===== src/rtl/complement_pkg.sv =====
// -----------------------------------------------------------------------------
// complement_pkg
// Shared definitions for the operand complement stage:
//   mode_e      - per-operand transform selector (pass / ones / twos / abs)
//   state_e     - controller states (IDLE / RUN)
//   chunkCount  - number of RUN cycles needed for one operand
//   invertFor   - whether the operand bits are inverted for a given mode
//   carryFor    - whether a +1 is injected at the least significant chunk
//   ovfFor      - whether a mode applied to the most-negative value overflows
// -----------------------------------------------------------------------------
package complement_pkg;

  typedef enum logic [1:0] {
    MODE_PASS = 2'b00,
    MODE_ONES = 2'b01,
    MODE_TWOS = 2'b10,
    MODE_ABS  = 2'b11
  } mode_e;

  typedef enum logic {
    ST_IDLE = 1'b0,
    ST_RUN  = 1'b1
  } state_e;

  function automatic int chunkCount(input int dataW, input int chunkW);
    return dataW / chunkW;
  endfunction

  // Abs only negates operands whose sign bit is set.
  function automatic logic invertFor(input mode_e m, input logic msb);
    return (m == MODE_ONES) || (m == MODE_TWOS) || ((m == MODE_ABS) && msb);
  endfunction

  function automatic logic carryFor(input mode_e m, input logic msb);
    return (m == MODE_TWOS) || ((m == MODE_ABS) && msb);
  endfunction

  // Negating 100...0 wraps back to itself; that is the only overflow case.
  function automatic logic ovfFor(input mode_e m, input logic isMin);
    return ((m == MODE_TWOS) || (m == MODE_ABS)) && isMin;
  endfunction

endpackage


===== src/rtl/complement_chunk.sv =====
// -----------------------------------------------------------------------------
// complement_chunk
// Combinational W-bit slice: o_s = (i_a XOR {W{i_inv}}) + i_ci, with carry-out.
// Ports:
//   i_a   [W-1:0]  operand chunk
//   i_inv          invert every bit of the chunk
//   i_ci           carry into the chunk
//   o_s   [W-1:0]  chunk result
//   o_co           carry out of the chunk
// -----------------------------------------------------------------------------
module complement_chunk #(
  parameter int W = 4
) (
  input  logic [W-1:0] i_a,
  input  logic         i_inv,
  input  logic         i_ci,
  output logic [W-1:0] o_s,
  output logic         o_co
);

  logic [W:0] w_sum;

  // One extra bit on the adder catches the carry that ripples into the next chunk.
  assign w_sum = {1'b0, i_a ^ {W{i_inv}}} + {{W{1'b0}}, i_ci};
  assign o_s   = w_sum[W-1:0];
  assign o_co  = w_sum[W];

endmodule


===== src/rtl/operand_complement_unit.sv =====
// -----------------------------------------------------------------------------
// operand_complement_unit
// Captures {first, second, operation} and applies a per-operand transform
// (pass / ones / twos / abs), CHUNK_W bits per cycle with a registered carry.
// Results appear together with a one-cycle done pulse.
// Ports:
//   i_clk                        clock, rising edge
//   i_rst_n                      asynchronous reset, active low
//   i_nr_coded [2*DATA_W+OP_W-1:0] {first, second, operation}, MSB first
//   i_mode     [3:0]             [3:2] first-operand mode, [1:0] second-operand mode
//   i_start                      request, sampled only while idle
//   o_busy                       transform in progress
//   o_first_nr  [DATA_W-1:0]     transformed first operand
//   o_second_nr [DATA_W-1:0]     transformed second operand
//   o_operation [OP_W-1:0]       captured operation code
//   o_ovf       [1:0]            [1] first, [0] second: negation of 100...0
//   o_done                       one-cycle pulse, results valid
// -----------------------------------------------------------------------------
module operand_complement_unit
  import complement_pkg::*;
#(
  parameter int DATA_W  = 4,
  parameter int OP_W    = 4,
  parameter int CHUNK_W = DATA_W
) (
  input  logic                     i_clk,
  input  logic                     i_rst_n,
  input  logic [2*DATA_W+OP_W-1:0] i_nr_coded,
  input  logic [3:0]               i_mode,
  input  logic                     i_start,
  output logic                     o_busy,
  output logic [DATA_W-1:0]        o_first_nr,
  output logic [DATA_W-1:0]        o_second_nr,
  output logic [OP_W-1:0]          o_operation,
  output logic [1:0]               o_ovf,
  output logic                     o_done
);

  localparam int N     = chunkCount(DATA_W, CHUNK_W);
  localparam int CNT_W = $clog2(N) + 1;
  localparam logic [CNT_W-1:0]  LAST_CNT = CNT_W'(N - 1);
  localparam logic [DATA_W-1:0] MIN_VAL  = {1'b1, {(DATA_W-1){1'b0}}};

  generate
    if ((DATA_W < 2) || (CHUNK_W < 1) || (CHUNK_W > DATA_W) || ((DATA_W % CHUNK_W) != 0)) begin : gBadParams
      $error("operand_complement_unit: CHUNK_W must divide DATA_W and DATA_W must be at least 2");
    end
  endgenerate

  state_e r_state;
  state_e w_stateNext;

  logic [CNT_W-1:0]  r_cnt;
  logic [DATA_W-1:0] r_shiftA;
  logic [DATA_W-1:0] r_shiftB;
  logic              r_invA;
  logic              r_invB;
  logic              r_carryA;
  logic              r_carryB;
  logic [OP_W-1:0]   r_opHold;
  logic [1:0]        r_ovfHold;

  logic [DATA_W-1:0] r_firstNr;
  logic [DATA_W-1:0] r_secondNr;
  logic [OP_W-1:0]   r_operation;
  logic [1:0]        r_ovf;
  logic              r_done;

  logic [DATA_W-1:0]  w_firstIn;
  logic [DATA_W-1:0]  w_secondIn;
  logic [OP_W-1:0]    w_opIn;
  mode_e              w_modeA;
  mode_e              w_modeB;
  logic [CHUNK_W-1:0] w_sA;
  logic [CHUNK_W-1:0] w_sB;
  logic               w_coA;
  logic               w_coB;
  logic [DATA_W-1:0]  w_nextA;
  logic [DATA_W-1:0]  w_nextB;
  logic               w_capture;
  logic               w_last;

  assign w_firstIn  = i_nr_coded[2*DATA_W+OP_W-1 -: DATA_W];
  assign w_secondIn = i_nr_coded[DATA_W+OP_W-1 -: DATA_W];
  assign w_opIn     = i_nr_coded[OP_W-1:0];
  assign w_modeA    = mode_e'(i_mode[3:2]);
  assign w_modeB    = mode_e'(i_mode[1:0]);

  assign w_capture = (r_state == ST_IDLE) && i_start;
  assign w_last    = (r_state == ST_RUN) && (r_cnt == LAST_CNT);

  complement_chunk #(.W(CHUNK_W)) u_chunkA (
    .i_a   (r_shiftA[CHUNK_W-1:0]),
    .i_inv (r_invA),
    .i_ci  (r_carryA),
    .o_s   (w_sA),
    .o_co  (w_coA)
  );

  complement_chunk #(.W(CHUNK_W)) u_chunkB (
    .i_a   (r_shiftB[CHUNK_W-1:0]),
    .i_inv (r_invB),
    .i_ci  (r_carryB),
    .o_s   (w_sB),
    .o_co  (w_coB)
  );

  // The chunk result enters at the top while the operand drains out of the
  // bottom, so after N cycles the register holds the full result in order.
  generate
    if (N == 1) begin : gSingleChunk
      assign w_nextA = w_sA;
      assign w_nextB = w_sB;
    end else begin : gMultiChunk
      assign w_nextA = {w_sA, r_shiftA[DATA_W-1:CHUNK_W]};
      assign w_nextB = {w_sB, r_shiftB[DATA_W-1:CHUNK_W]};
    end
  endgenerate

  // State register.
  always_ff @(posedge i_clk or negedge i_rst_n) begin
    if (!i_rst_n) begin
      r_state <= ST_IDLE;
    end else begin
      r_state <= w_stateNext;
    end
  end

  // Next-state logic: start is only honoured while idle, and the run ends on
  // the N-th chunk.
  always_comb begin
    w_stateNext = r_state;
    case (r_state)
      ST_IDLE: if (i_start) w_stateNext = ST_RUN;
      ST_RUN:  if (w_last)  w_stateNext = ST_IDLE;
      default: w_stateNext = ST_IDLE;
    endcase
  end

  // Output logic.
  always_comb begin
    o_busy = (r_state == ST_RUN);
    o_done = r_done;
  end

  // Datapath: capture on start, step one chunk per RUN cycle, and publish the
  // results on the final step. The last chunk's result is taken straight from
  // the shift input so outputs and done line up with the final edge.
  always_ff @(posedge i_clk or negedge i_rst_n) begin
    if (!i_rst_n) begin
      r_cnt       <= '0;
      r_shiftA    <= '0;
      r_shiftB    <= '0;
      r_invA      <= 1'b0;
      r_invB      <= 1'b0;
      r_carryA    <= 1'b0;
      r_carryB    <= 1'b0;
      r_opHold    <= '0;
      r_ovfHold   <= '0;
      r_firstNr   <= '0;
      r_secondNr  <= '0;
      r_operation <= '0;
      r_ovf       <= '0;
      r_done      <= 1'b0;
    end else begin
      r_done <= 1'b0;
      if (w_capture) begin
        r_cnt     <= '0;
        r_shiftA  <= w_firstIn;
        r_shiftB  <= w_secondIn;
        r_invA    <= invertFor(w_modeA, w_firstIn[DATA_W-1]);
        r_invB    <= invertFor(w_modeB, w_secondIn[DATA_W-1]);
        r_carryA  <= carryFor(w_modeA, w_firstIn[DATA_W-1]);
        r_carryB  <= carryFor(w_modeB, w_secondIn[DATA_W-1]);
        r_opHold  <= w_opIn;
        r_ovfHold <= {ovfFor(w_modeA, w_firstIn == MIN_VAL),
                      ovfFor(w_modeB, w_secondIn == MIN_VAL)};
      end else if (r_state == ST_RUN) begin
        r_cnt    <= r_cnt + CNT_W'(1);
        r_shiftA <= w_nextA;
        r_shiftB <= w_nextB;
        r_carryA <= w_coA;
        r_carryB <= w_coB;
        if (w_last) begin
          r_firstNr   <= w_nextA;
          r_secondNr  <= w_nextB;
          r_operation <= r_opHold;
          r_ovf       <= r_ovfHold;
          r_done      <= 1'b1;
        end
      end
    end
  end

  assign o_first_nr  = r_firstNr;
  assign o_second_nr = r_secondNr;
  assign o_operation = r_operation;
  assign o_ovf       = r_ovf;

endmodule

===== config.mk =====
export PLATFORM = ihp-sg13g2
export DESIGN_NAME = operand_complement_unit
export DESIGN_NICKNAME = d
export VERILOG_FILES = /design/src/rtl/complement_pkg.sv /design/src/rtl/complement_chunk.sv /design/src/rtl/operand_complement_unit.sv
export SDC_FILE = /design/constraint.sdc
export NUM_CORES = 1
export LEC_CHECK = 0
export ABC_AREA = 1
export BUFFER_PORTS_ARGS = -buffer_cell sg13g2_buf_2
export CORE_UTILIZATION = 35
export DETAILED_ROUTE_END_ITERATION = 16
export SETUP_SLACK_MARGIN = 0.1
export SYNTH_ARGS = -nofsm -noshare
export SYNTH_HDL_FRONTEND = slang
export SYNTH_SLANG_ARGS = --single-unit

===== constraint.sdc =====
create_clock -name i_clk -period 2.52 [get_ports i_clk]
set_input_delay 0.252 -clock i_clk [delete_from_list [all_inputs] [get_ports i_clk]]
set_output_delay 0.252 -clock i_clk [all_outputs]
set_load 0.01 [all_outputs]

## After elaboration in Yosys (flattened, before gate mapping)

Cells that the tools add are included.

| storage, ports and cells | value |
|---|---|
| bits in registers | 35 |
| input bits | 19 |
| output and inout port bits | 16 |
| logic and storage cells | 63 |

| cells by class | value |
|---|---|
| add/subtract/negate cells | 3 |
| equality and inequality tests | 8 |
| muxes and demuxes | 16 |
| bitwise operators | 5 |
| reductions and logical operators | 16 |

Operator list:

| kind | count |
|---|---|
| 2-to-1 mux 4 bit | 4 |
| 2-to-1 mux 1 bit | 11 |
| adder 4 x 1 -> 5 bit | 2 |
| == test 2 bit (second input constant) | 4 |
| == test 4 bit (second input constant) | 2 |
| logical OR 1 bit | 8 |
| XOR 4 bit | 2 |
| logical AND 1 bit | 6 |
| == test 2 x 1 -> 1 bit (second input constant) | 2 |
| NOT 1 bit | 3 |
| AND reduction 3 bit | 1 |
| case mux 1 bit (2 select lines) | 1 |
| nonzero test 2 bit | 1 |
| adder 1 bit (second input constant) | 1 |

## Logic depth before layout (Yosys ltp)

Gate-level depths: netlist of the first run.

| logic depth | value |
|---|---|
| word-level depth | 5 |
| depth in mapped cells | 7 |
| gate-level depth less buffers | 7 |

## Modules after synthesis

A second synthesis of the first run with hierarchy kept.

| unflattened totals | value |
|---|---|
| cell total of the unflattened synthesis | 208 |
| area, all modules | 3173.4 um^2 |

By module, submodules not included:

| module | instances | cells each | area each (um^2) | sequential area each (um^2) |
|---|---|---|---|---|
| operand_complement_unit | 1 | 178 | 2843.2 | 1714.6 |
| complement_chunk | 2 | 15 | 165.1 | 0.0 |

## Worst setup path after synthesis of the first run

OpenSTA, ideal clock, no wires.

| timing path | value |
|---|---|
| path type | reg2reg |
| from | reg r_state (netlist: o_busy) |
| to | reg r_firstNr[0] (netlist: o_first_nr[0]) |
| arrival time | 0.748 ns |
| setup slack | 1.650 ns |
| cell stages (with the launch flop) | 6 |
| clock period less this slack | 0.870 ns |
| cells stage by stage | dfrbpq_1 buf_8 inv_1 nor2_2 buf_4 mux2_1 |

| on the way | value |
|---|---|
| word-level cells in the longest chain between the ends | 4 |
| elaborated cells on any way between the ends | 5 |
| classes of those cells | 2 x bitwise; 3 x reduce/logical |

RTL lines:

| what | RTL line | text |
|---|---|---|
| start: declaration | operand_complement_unit.sv:50 | `state_e r_state;` |
| start signal: assignment | operand_complement_unit.sv:125 | `r_state <= w_stateNext;` |
| NOT 1 bit | -- |  |
| logical AND 1 bit | operand_complement_unit.sv:89 | `assign w_capture = (r_state == ST_IDLE) && i_start;` |
| NOT 1 bit (no source line) | -- |  |
| AND reduction 3 bit (no source line) * | -- |  |
| end signal: assignment | operand_complement_unit.sv:185 | `r_firstNr <= w_nextA;` |
| end: declaration | operand_complement_unit.sv:63 | `logic [DATA_W-1:0] r_firstNr;` |

Every way passes the cells marked *; elsewhere a longest branch is shown, timed or not.
A chain may end at the register's enable or synchronous reset.

## Worst setup path in the final report of the first run

| timing path | value |
|---|---|
| from | reg r_state (netlist: o_busy) |
| to | reg r_operation[1] (netlist: o_operation[1]) |

| on the way | value |
|---|---|
| word-level cells in the longest chain between the ends | 4 |
| elaborated cells on any way between the ends | 5 |
| classes of those cells | 2 x bitwise; 3 x reduce/logical |

RTL lines:

| what | RTL line | text |
|---|---|---|
| NOT 1 bit | -- |  |
| logical AND 1 bit | operand_complement_unit.sv:89 |  |
| NOT 1 bit (no source line) | -- |  |
| AND reduction 3 bit (no source line) * | -- |  |
| end signal: assignment | operand_complement_unit.sv:187 | `r_operation <= r_opHold;` |
| end: declaration | operand_complement_unit.sv:65 | `logic [OP_W-1:0] r_operation;` |

Marked as above.

==> results.md, run 1 <==
## Floorplan
• Initial Util: 0.3614
• full die area: 16420 um2
• ports placed on the boundary: 35
• Horiz. Die Dim: 128.2 um
• overall die height: 128.2 um
• Core ar.: 8404 um2
• FP Rows: 24
• well-tap cell count: 0

## Yosys
• gate count of the mapped netlist: 172
• leading cell types by total area after synthesis: sg13g2_dfrbpq_1, sg13g2_nand2_1, sg13g2_a21oi_1
• most common cell in the synthesized netlist: sg13g2_dfrbpq_1
• number of warnings reported in the yosys synthesis log: 1
• leading area contributor after synthesis: sg13g2_dfrbpq_1
• post-synthesis area per instance: 17.66 um2
• number of library cell types mapped by synthesis: 25
• cell area after synthesis: 3037 um2
• top cell types by occurrence after synthesis: sg13g2_dfrbpq_1, sg13g2_nand2_1, sg13g2_inv_1
• top-area cell type share of the netlist area: 0.5645
• Synth Net Count: 191
• number of synthesized register bits: 35
• sequential share of the synthesized area: 0.5645
• primary flip-flop cell chosen by synthesis mapping: sg13g2_dfrbpq_1

## Clock tree
• library cell used as clock root buffer: sg13g2_buf_4
• number of cells upsized or downsized after cts: 0
• clock tree from TritonCTS: done
• later-pin clock latency in the skew report: 0.23 ns
• number of buffers inserted for hold repair after clock tree synthesis: 0
• number of levels in the clock H-tree: 3
• buffer count from post-CTS setup fixing: 0
• clock-pin slew of the registers on the worst-case setup and hold paths: 0.04 ns
• buffer depth of the longest clock path: 2
• number of clock sinks seen by CTS: 35
• number of buffers created by CTS: 9

## Global routing
• Metal2 demand-to-capacity share in global routing: 0.1265
• Metal4 track demand over resource: 0
• via count of the first global-routing pass: 1394
• global-route wire length before repair: 8690 um
• global-route usage over all layers: 0.05029
• pin count of the biggest net entering global routing: 9
• global-route track usage on Metal3: 0.08000
• Overflow after GRT: 0
• most congested layer reported by global routing: Metal2
• antenna violations before repair: 0

## Critical path
• Worst setup EP type: flip-flop
• critical path class: flip-flop to flip-flop
• critical path startpoint category: flip-flop
• RR Startpoint: o_busy
• arrival time worst endpoint: 1.46 ns
• cells on worst reg2reg path: 6
• highest fanout seen on the critical path: 7
• r2r setup slk: 1.17 ns
• Crit Reg-Reg Endpoint: o_operation[1]
• worst path required time: 2.63 ns

## STA
• pins over their fanout limit: 0
• Post-Route Setup TNS: 0 ns
• final hold violation count: 0
• achievable clock frequency: 0.7406 GHz
• Final min period: 1.350 ns
• RSZ-0062 raised after global routing: no
• Worst Skew: 0.006282 ns
• Final Worst Setup Slack: 1.170 ns
• slew at the pin with the worst max-slew slack: 0.2703 ns
• Slew Viols, Final: 0
• portion of the clock cycle consumed by the worst path in the final layout: 0.5358
• worst slew margin relative to its limit: 0.8922
• Finish-stage setup viols: 0

## Power and ir drop
• leakage component of the power: 319.2 nW
• clock share of power: 0.119
• reported net switching power: 0.6697 mW
• internal power contribution: 1.617 mW
• part of the total power dissipated in sequential elements: 0.541
• maximum resistive drop on vdd: 3.398 mV
• combinational share of power: 0.340
• Power Density: 652.3 nW/um2
• sw frac: 0.2929

## Cells and area
• # nets final: 243
• fraction of layout cells with a size suffix above 1: 0.2335
• final design instance area without fill: 3505 um2
• # diodes: 0
• fillcell total: 536
• Synth-to-Final Area Change: 15.41%
• core occupancy in the finished layout: 0.4171

## Hold path
• beginning of the worst hold path: i_nr_coded[3]
• Hold Path Depth: 3
• worst hold path class: input pin to flip-flop
• endpoint with the worst hold slack: r_opHold[3]

## Placed design
• setup slack at placement: 1.171 ns
• Post-Place Cell Area: 3348 um2
• # port buffers: 34
• RD Place Congestion: 0.4765
• detailed placer's ending HPWL: 4264 um

## Run
• max-capacitance violation count: 0

## Route
• via count: 1274
• Routed wire per std cell: 23.77 um
• total wirelength of the detailed-routed design: 5396 um
• 1st-pass router iterations: 4
• Vias/cell: 5.612
• Starting DRT DRC Count: 100
• DR DRC count: 0
• antenna-violating nets left: 0

## Outcome
• result of the run: finished clean

[kinds of logic after synthesis]
family                    after synthesis  share of synthesized area
AOI/OAI and AO/OA                      34                     0.1087
xor gates and xnor gates               13                    0.06213
buffers and inverters                  25                    0.06571
DFF                                    35                     0.5645
muxes                                   6                    0.03584
and+or+nand+nor                        59                     0.1631
[metrics by stage]
| stage | hold WS (ns) | std cells | power (mW) |
|---|---|---|---|
| floorplan | 0.2715 | 172 | 1.805 |
| global placement | 0.2792 | 213 | 2.018 |
| detailed placement | 0.2858 | 213 | 2.030 |
| CTS | 0.1894 | 227 | 2.310 |
| global route | 0.1799 | 227 | 2.458 |
| finish | 0.2022 | 227 | 2.287 |
[worst max-delay path, stage by stage, from the launching register on]
cell	delay (ns)
sg13g2_dfrbpq_1	0.24
sg13g2_buf_1	0.18
sg13g2_inv_1	0.14
sg13g2_nor2_2	0.16
sg13g2_buf_1	0.16
sg13g2_buf_1	0.18
sg13g2_mux2_1	0.19
[registers in the layout (all words and copies together) (netlist names)]
signal	cells
o_done	1
r_carryB	1
o_busy	1
r_invB	1
o_operation	4
r_carryA	1
o_first_nr	4
r_opHold	4
r_cnt	1
r_ovfHold	2
r_shiftA	4
r_shiftB	4
r_invA	1
o_second_nr	4
o_ovf	2
[power by group through the flow]
stage          clock network (mW)  logic, mW  registers (mW)
2_1_floorplan                   0      0.555            1.25
3_3_place_gp                    0      0.771            1.25
3_5_place_dp                    0      0.778            1.25
4_1_cts                     0.281      0.787            1.24
5_1_grt                     0.309      0.885            1.26
6_report                    0.272      0.777            1.24
[worst max-delay path by stage]
stage               startpoint        endpoint
global route            o_busy  o_operation[0]
finish                  o_busy  o_operation[1]
CTS                     o_busy  o_operation[1]
detailed placement      o_busy  o_operation[1]
floorplan               o_busy   o_first_nr[0]
global placement        o_busy  o_operation[1]
[layer usage]
metal   part of all wire  wire (um)  up-vias
Metal2              0.50       2706      556
Metal4             0.023        126        0
Metal1                 -          -      703
Metal5                 0          0        -
Metal3              0.47       2563       15
[cell type report]
cell class                 count  area [um2]  area share
sequential                    35        1715      0.4891
multi-input combinational    112        1123      0.3204
timing repair buffer          46       395.5      0.1128
clock buffer                   9       130.6     0.03727
inverter                      20       114.3     0.03261
clock inverter                 5       27.22    0.007764
[cell usage in the layout (no fill, tap or decap), drive strengths merged]
cell type / n
buf: 55
nor2b: 4
xnor2: 7
inv: 25
a21oi: 16
a21o: 1
nand2: 23
nor4: 1
nand3: 7
a22oi: 4
xor2: 6
nor3: 1
dfrbpq: 35
nand2b: 3
o21ai: 13
mux2: 6
nand4: 3
nor2: 17
Power figures use the tool's default switching activity.
==> run 2: changes to the inputs <==
==> constraint.sdc (replaced) <==
create_clock -name i_clk -period 1.3 [get_ports i_clk]
set_input_delay 0.13 -clock i_clk [delete_from_list [all_inputs] [get_ports i_clk]]
set_output_delay 0.13 -clock i_clk [all_outputs]
set_load 0.01 [all_outputs]
==> results.md, run 2 (same netlist as run 1, synthesis figures left out) <==
## Route
• total wirelength of the detailed-routed design: 5090 um
• Starting DRT DRC Count: 49
• Vias/cell: 5.449
• 1st-pass router iterations: 4
• via count: 1237
• Routed wire per std cell: 22.42 um
• antenna-violating nets left: 0
• DR DRC count: 0

## Cells and area
• Synth-to-Final Area Change: 15.65%
• fraction of layout cells with a size suffix above 1: 0.2511
• # diodes: 0
• most common cell after layout, fill and taps aside: sg13g2_buf_2
• commonest non-fill, non-tap cells in the layout: sg13g2_buf_2, sg13g2_dfrbpq_1, sg13g2_inv_1
• final design instance area without fill: 3513 um2
• non-filler instance count after layout: 227
• # nets final: 243

## Critical path
• highest fanout seen on the critical path: 8
• RR Startpoint: o_busy
• kind of cell adding the most delay to the critical path: buffers and inverters
• Max stage delay cell, worst path: sg13g2_dfrbpq_1
• arrival time worst endpoint: 1.15 ns
• Worst setup EP type: flip-flop
• total buffers and inverters traversed by the critical path: 3
• delay of the slowest cell on the worst path: 0.26 ns
• cell repeated most along the worst path: sg13g2_buf_1
• critical path startpoint category: flip-flop
• worst path required time: 1.40 ns
• critical path class: flip-flop to flip-flop
• cell breakdown of the critical path: inv_1 > nor2_2 > buf_1 > buf_1 > nor2_1 > a21oi_1
• r2r setup slk: 0.25 ns
• Crit Reg-Reg Endpoint: o_operation[3]
• cells on worst reg2reg path: 6

## STA
• worst slew margin relative to its limit: 0.9081
• Slew Viols, Final: 0
• Finish-stage setup viols: 0
• final hold violation count: 0
• slew at the pin with the worst max-slew slack: 0.2304 ns
• portion of the clock cycle consumed by the worst path in the final layout: 0.8098
• pins over their fanout limit: 0
• Post-Route Setup TNS: 0 ns
• Worst Skew: 0.004903 ns
• RSZ-0062 raised after global routing: no
• achievable clock frequency: 0.9500 GHz
• final-layout worst hold slack: 0.07881 ns
• Final min period: 1.053 ns

## Global routing
• most congested layer reported by global routing: Metal2
• Metal4 track demand over resource: 0
• Metal2 demand-to-capacity share in global routing: 0.1119
• global-route wire length before repair: 8121 um
• pin count of the biggest net entering global routing: 9
• global-route track usage on Metal3: 0.07844
• global-route usage over all layers: 0.04668
• Overflow after GRT: 0
• antenna violations before repair: 0
• via count of the first global-routing pass: 1361

## Clock tree
• number of levels in the clock H-tree: 3
• clock tree from TritonCTS: done
• number of buffers inserted for hold repair after clock tree synthesis: 0
• later-pin clock latency in the skew report: 0.22 ns
• clock-pin slew of the registers on the worst-case setup and hold paths: 0.04 ns
• number of buffers created by CTS: 9
• buffer count from post-CTS setup fixing: 0
• number of cells upsized or downsized after cts: 0
• library cell used as clock root buffer: sg13g2_buf_4
• number of clock sinks seen by CTS: 35
• buffer depth of the longest clock path: 2

## Power and ir drop
• Power Density: 1254 nW/um2
• clock share of power: 0.117
• Overall Power: 4.403 mW
• maximum resistive drop on vdd: 19.67 mV
• combinational share of power: 0.337
• internal power contribution: 3.137 mW
• part of the total power dissipated in sequential elements: 0.546
• leakage component of the power: 319.5 nW
• reported net switching power: 1.266 mW
• sw frac: 0.2876

## Hold path
• Hold Path Depth: 3
• endpoint with the worst hold slack: r_opHold[3]
• worst hold path class: input pin to flip-flop
• beginning of the worst hold path: i_nr_coded[3]

## Placed design
• # port buffers: 34
• dpl cells: 213
• Post-Place Cell Area: 3355 um2
• RD Place Congestion: 0.4719
• detailed placer's ending HPWL: 4072 um

## Floorplan
• ports placed on the boundary: 35
• well-tap cell count: 0
• full die area: 16420 um2
• FP Rows: 24
• Core ar.: 8404 um2
• overall die height: 128.2 um
• Initial Util: 0.3614
• Horiz. Die Dim: 128.2 um

## Run
• max-capacitance violation count: 0

## Outcome
• result of the run: finished clean

## run 2: metal layers
layer   wire length (um)  vias to the layer above  part of all wire
Metal5                 0                        -                 0
Metal4                57                        0             0.011
Metal3              2436                        7              0.48
Metal2              2596                      532              0.51
Metal1                 -                      698                 -
## run 2: area by class of cell
cell class | count | area, um2
clock buffer | 9 | 130.6
clock inverter | 5 | 27.22
fill | 527 | 4892
inverter | 20 | 114.3
multi-input combinational | 112 | 1123
sequential | 35 | 1715
timing repair buffer | 46 | 402.8
## run 2: worst reg2reg max path: cells and delay by family (launching register included)
family	cells	stage delay, ns
buf+inv	3	0.47
flops	1	0.26
compound gates	1	0.06
simple gates	2	0.14
## run 2: worst max-delay path by stage
stage	start	end	slack [ns]	depth (start not counted)
finish	o_busy	o_operation[3]	0.25	6
floorplan	o_busy	o_first_nr[0]	0.43	5
global route	o_busy	o_operation[3]	0.12	6
detailed placement	o_busy	o_operation[3]	0.27	6
CTS	o_busy	o_operation[3]	0.25	6
global placement	r_invA	r_shiftA[3]	0.28	4
## run 2: through the flow
step             util  worst slack, ns
2_1_floorplan       -           0.4301
3_3_place_gp   0.3992           0.2824
3_5_place_dp   0.3992           0.2736
4_1_cts        0.4180           0.2497
5_1_grt        0.4180           0.1223
6_report       0.4180           0.2473
## run 2: power groups by stage
stage / Combinational (mW) / Sequential, mW / Clock, mW
final: 1.49 / 2.40 / 0.515
after global routing: 1.68 / 2.45 / 0.581
after CTS: 1.50 / 2.41 / 0.531
after detailed placement: 1.49 / 2.43 / 0
after global placement: 1.48 / 2.42 / 0
after floorplan: 1.08 / 2.42 / 0
==> run 3: changes to the inputs <==
==> constraint.sdc (replaced) <==
create_clock -name i_clk -period 0.9 [get_ports i_clk]
set_input_delay 0.09 -clock i_clk [delete_from_list [all_inputs] [get_ports i_clk]]
set_output_delay 0.09 -clock i_clk [all_outputs]
set_load 0.01 [all_outputs]
==> results.md, run 3 (same netlist as run 1, synthesis figures left out) <==
## Critical path
• highest fanout seen on the critical path: 5
• critical path class: flip-flop to flip-flop
• delay of the slowest cell on the worst path: 0.21 ns
• total buffers and inverters traversed by the critical path: 0
• cell depth of the worst setup path: 6
• kind of cell adding the most delay to the critical path: XOR/XNOR gates
• cell breakdown of the critical path: xnor2_1 > nor2b_2 > xnor2_1 > nand2_1 > nand2b_1 > o21ai_1
• Crit Reg-Reg Endpoint: r_shiftA[1]
• critical path startpoint category: flip-flop
• RR Startpoint: r_invA
• cell repeated most along the worst path: sg13g2_xnor2_1
• Worst setup EP type: flip-flop
• worst path required time: 1.01 ns
• r2r setup slk: -0.02 ns
• Max stage delay cell, worst path: sg13g2_dfrbpq_2
• arrival time worst endpoint: 1.02 ns
• cells on worst reg2reg path: 6

## Route
• Metal4 WL: 22 um
• total wirelength of the detailed-routed design: 5807 um
• Routed wire per std cell: 22.68 um
• WL Metal3: 2801 um
• DRT Metal2 WL: 2983 um
• 1st-pass router iterations: 6
• DR DRC count: 0
• Vias/cell: 5.391
• via count: 1380
• Starting DRT DRC Count: 85
• antenna-violating nets left: 0

## Floorplan
• Horiz. Die Dim: 128.2 um
• well-tap cell count: 0
• ports placed on the boundary: 35
• full die area: 16420 um2
• Initial Util: 0.3614
• FP Rows: 24
• overall die height: 128.2 um
• Core ar.: 8404 um2

## Power and ir drop
• maximum resistive drop on vdd: 15.84 mV
• leakage component of the power: 302.3 nW
• internal power contribution: 5.055 mW
• clock share of power: 0.107
• Power Density: 1843 nW/um2
• reported net switching power: 2.116 mW
• part of the total power dissipated in sequential elements: 0.485
• sw frac: 0.2950
• combinational share of power: 0.407
• Overall Power: 7.171 mW

## Cells and area
• Synth-to-Final Area Change: 28.14%
• final design instance area without fill: 3892 um2
• fraction of layout cells with a size suffix above 1: 0.3242
• # diodes: 0
• # nets final: 271
• fillcell total: 515
• commonest non-fill, non-tap cells in the layout: sg13g2_buf_2, sg13g2_dfrbpq_1, sg13g2_buf_1
• most common cell after layout, fill and taps aside: sg13g2_buf_2

## Hold path
• endpoint with the worst hold slack: r_opHold[3]
• beginning of the worst hold path: i_nr_coded[3]
• worst hold path class: input pin to flip-flop
• Hold Path Depth: 3

## Placed design
• detailed placer's ending HPWL: 4253 um
• # port buffers: 34
• setup slack at placement: -0.001833 ns
• Post-Place Cell Area: 3455 um2
• RD Place Congestion: 0.5015

## Global routing
• antenna violations before repair: 0
• pin count of the biggest net entering global routing: 9
• Overflow after GRT: 0
• via count of the first global-routing pass: 1449
• global-route usage over all layers: 0.05086
• global-route wire length before repair: 8661 um

## Clock tree
• number of levels in the clock H-tree: 3
• clock tree from TritonCTS: done
• clock-pin slew of the registers on the worst-case setup and hold paths: 0.04 ns
• number of clock sinks seen by CTS: 35
• later-pin clock latency in the skew report: 0.22 ns
• buffer depth of the longest clock path: 2
• library cell used as clock root buffer: sg13g2_buf_4
• number of buffers created by CTS: 9

## STA
• Slew Viols, Final: 0
• Worst Skew: 0.005261 ns
• Final Worst Setup Slack: -0.01895 ns
• Finish-stage setup viols: 1
• achievable clock frequency: 1.088 GHz
• portion of the clock cycle consumed by the worst path in the final layout: 1.021
• RSZ-0062 raised after global routing: yes
• Final min period: 0.9190 ns
• worst slew margin relative to its limit: 0.9124
• final hold violation count: 0
• slew at the pin with the worst max-slew slack: 0.2198 ns
• final-layout worst hold slack: 0.02622 ns
• pins over their fanout limit: 0

## Outcome
• violations in the final reports: negative setup slack
• result of the run: finished with violations

## Run
• max-capacitance violation count: 0

## run 3: cell types whose count changed in the layout (fill, tap and decap cells not counted), moves of 3 or more
cell,previous run,this run
sg13g2_nand2_2,2,5
sg13g2_nor2_2,4,9
sg13g2_inv_2,0,3
sg13g2_nor2_1,13,8
sg13g2_dfrbpq_1,35,32
sg13g2_inv_1,24,21
sg13g2_buf_1,8,27
sg13g2_dfrbpq_2,0,3
sg13g2_buf_2,38,42
sg13g2_nand2_1,21,18
sg13g2_buf_8,0,4
## run 3: area by class of cell
type / count / area (um2) / share of cell area
Clock buffer: 10 / 137.9 / 0.03543
Clock inverter: 5 / 27.22 / 0.006993
Timing Repair Buffer: 74 / 723.9 / 0.1860
Sequential cell: 35 / 1720 / 0.4420
Multi-Input combinational cell: 112 / 1163 / 0.2988
Inverter: 20 / 119.8 / 0.03077
## run 3: stage by stage
| step | util | std cells | TNS (ns) |
|---|---|---|---|
| after floorplan | - | 172 | 0 |
| after global placement | 0.4111 | 221 | 0 |
| after detailed placement | 0.4111 | 221 | -0.001833 |
| after CTS | 0.4417 | 246 | 0 |
| after global routing | 0.4631 | 256 | -0.5326 |
| final | 0.4631 | 256 | -0.01895 |
## run 3: how the worst max path moves through the flow
stage	slack, ns	from	end
after detailed placement	-0.002	r_invB	o_second_nr[3]
final	-0.02	r_invA	r_shiftA[1]
after global placement	0.03	r_invA	r_shiftA[3]
after global routing	-0.1	r_invA	r_shiftA[1]
after floorplan	0.06	o_busy	r_carryB
after CTS	0.01	r_invA	r_shiftA[2]
## run 3: timing repair
item | 4_1_cts | 5_1_grt
hold buffers | 0 | 0
resized for setup | 5 | 18
pin swaps | 6 | 14
endpoints found under the setup margin | 27 | 28
hold endpoints to repair | 0 | 0
setup buffers | 10 | 10
## run 3: layer usage
metal   track usage  share of wire  vias to the layer above
Metal4            0         0.0038                        0
Metal3      0.09244           0.48                        8
Metal2       0.1127           0.51                      616
Metal5            0              0                        -
Metal1            -              -                      756
## run 3: worst min-delay path, delay by kind of cell
kind                   cells  cell delay [ns]
buffers and inverters      1             0.06
and+or+nand+nor            1             0.03
AOI/OAI and AO/OA          1             0.04
## run 3: power by group through the flow
stage,clock (mW),combinational [mW],sequential [mW]
3_3_place_gp,0,2.30,3.50
3_5_place_dp,0,2.35,3.50
6_report,0.770,2.92,3.48
4_1_cts,0.795,2.50,3.48
2_1_floorplan,0,1.59,3.51
5_1_grt,0.863,3.22,3.54
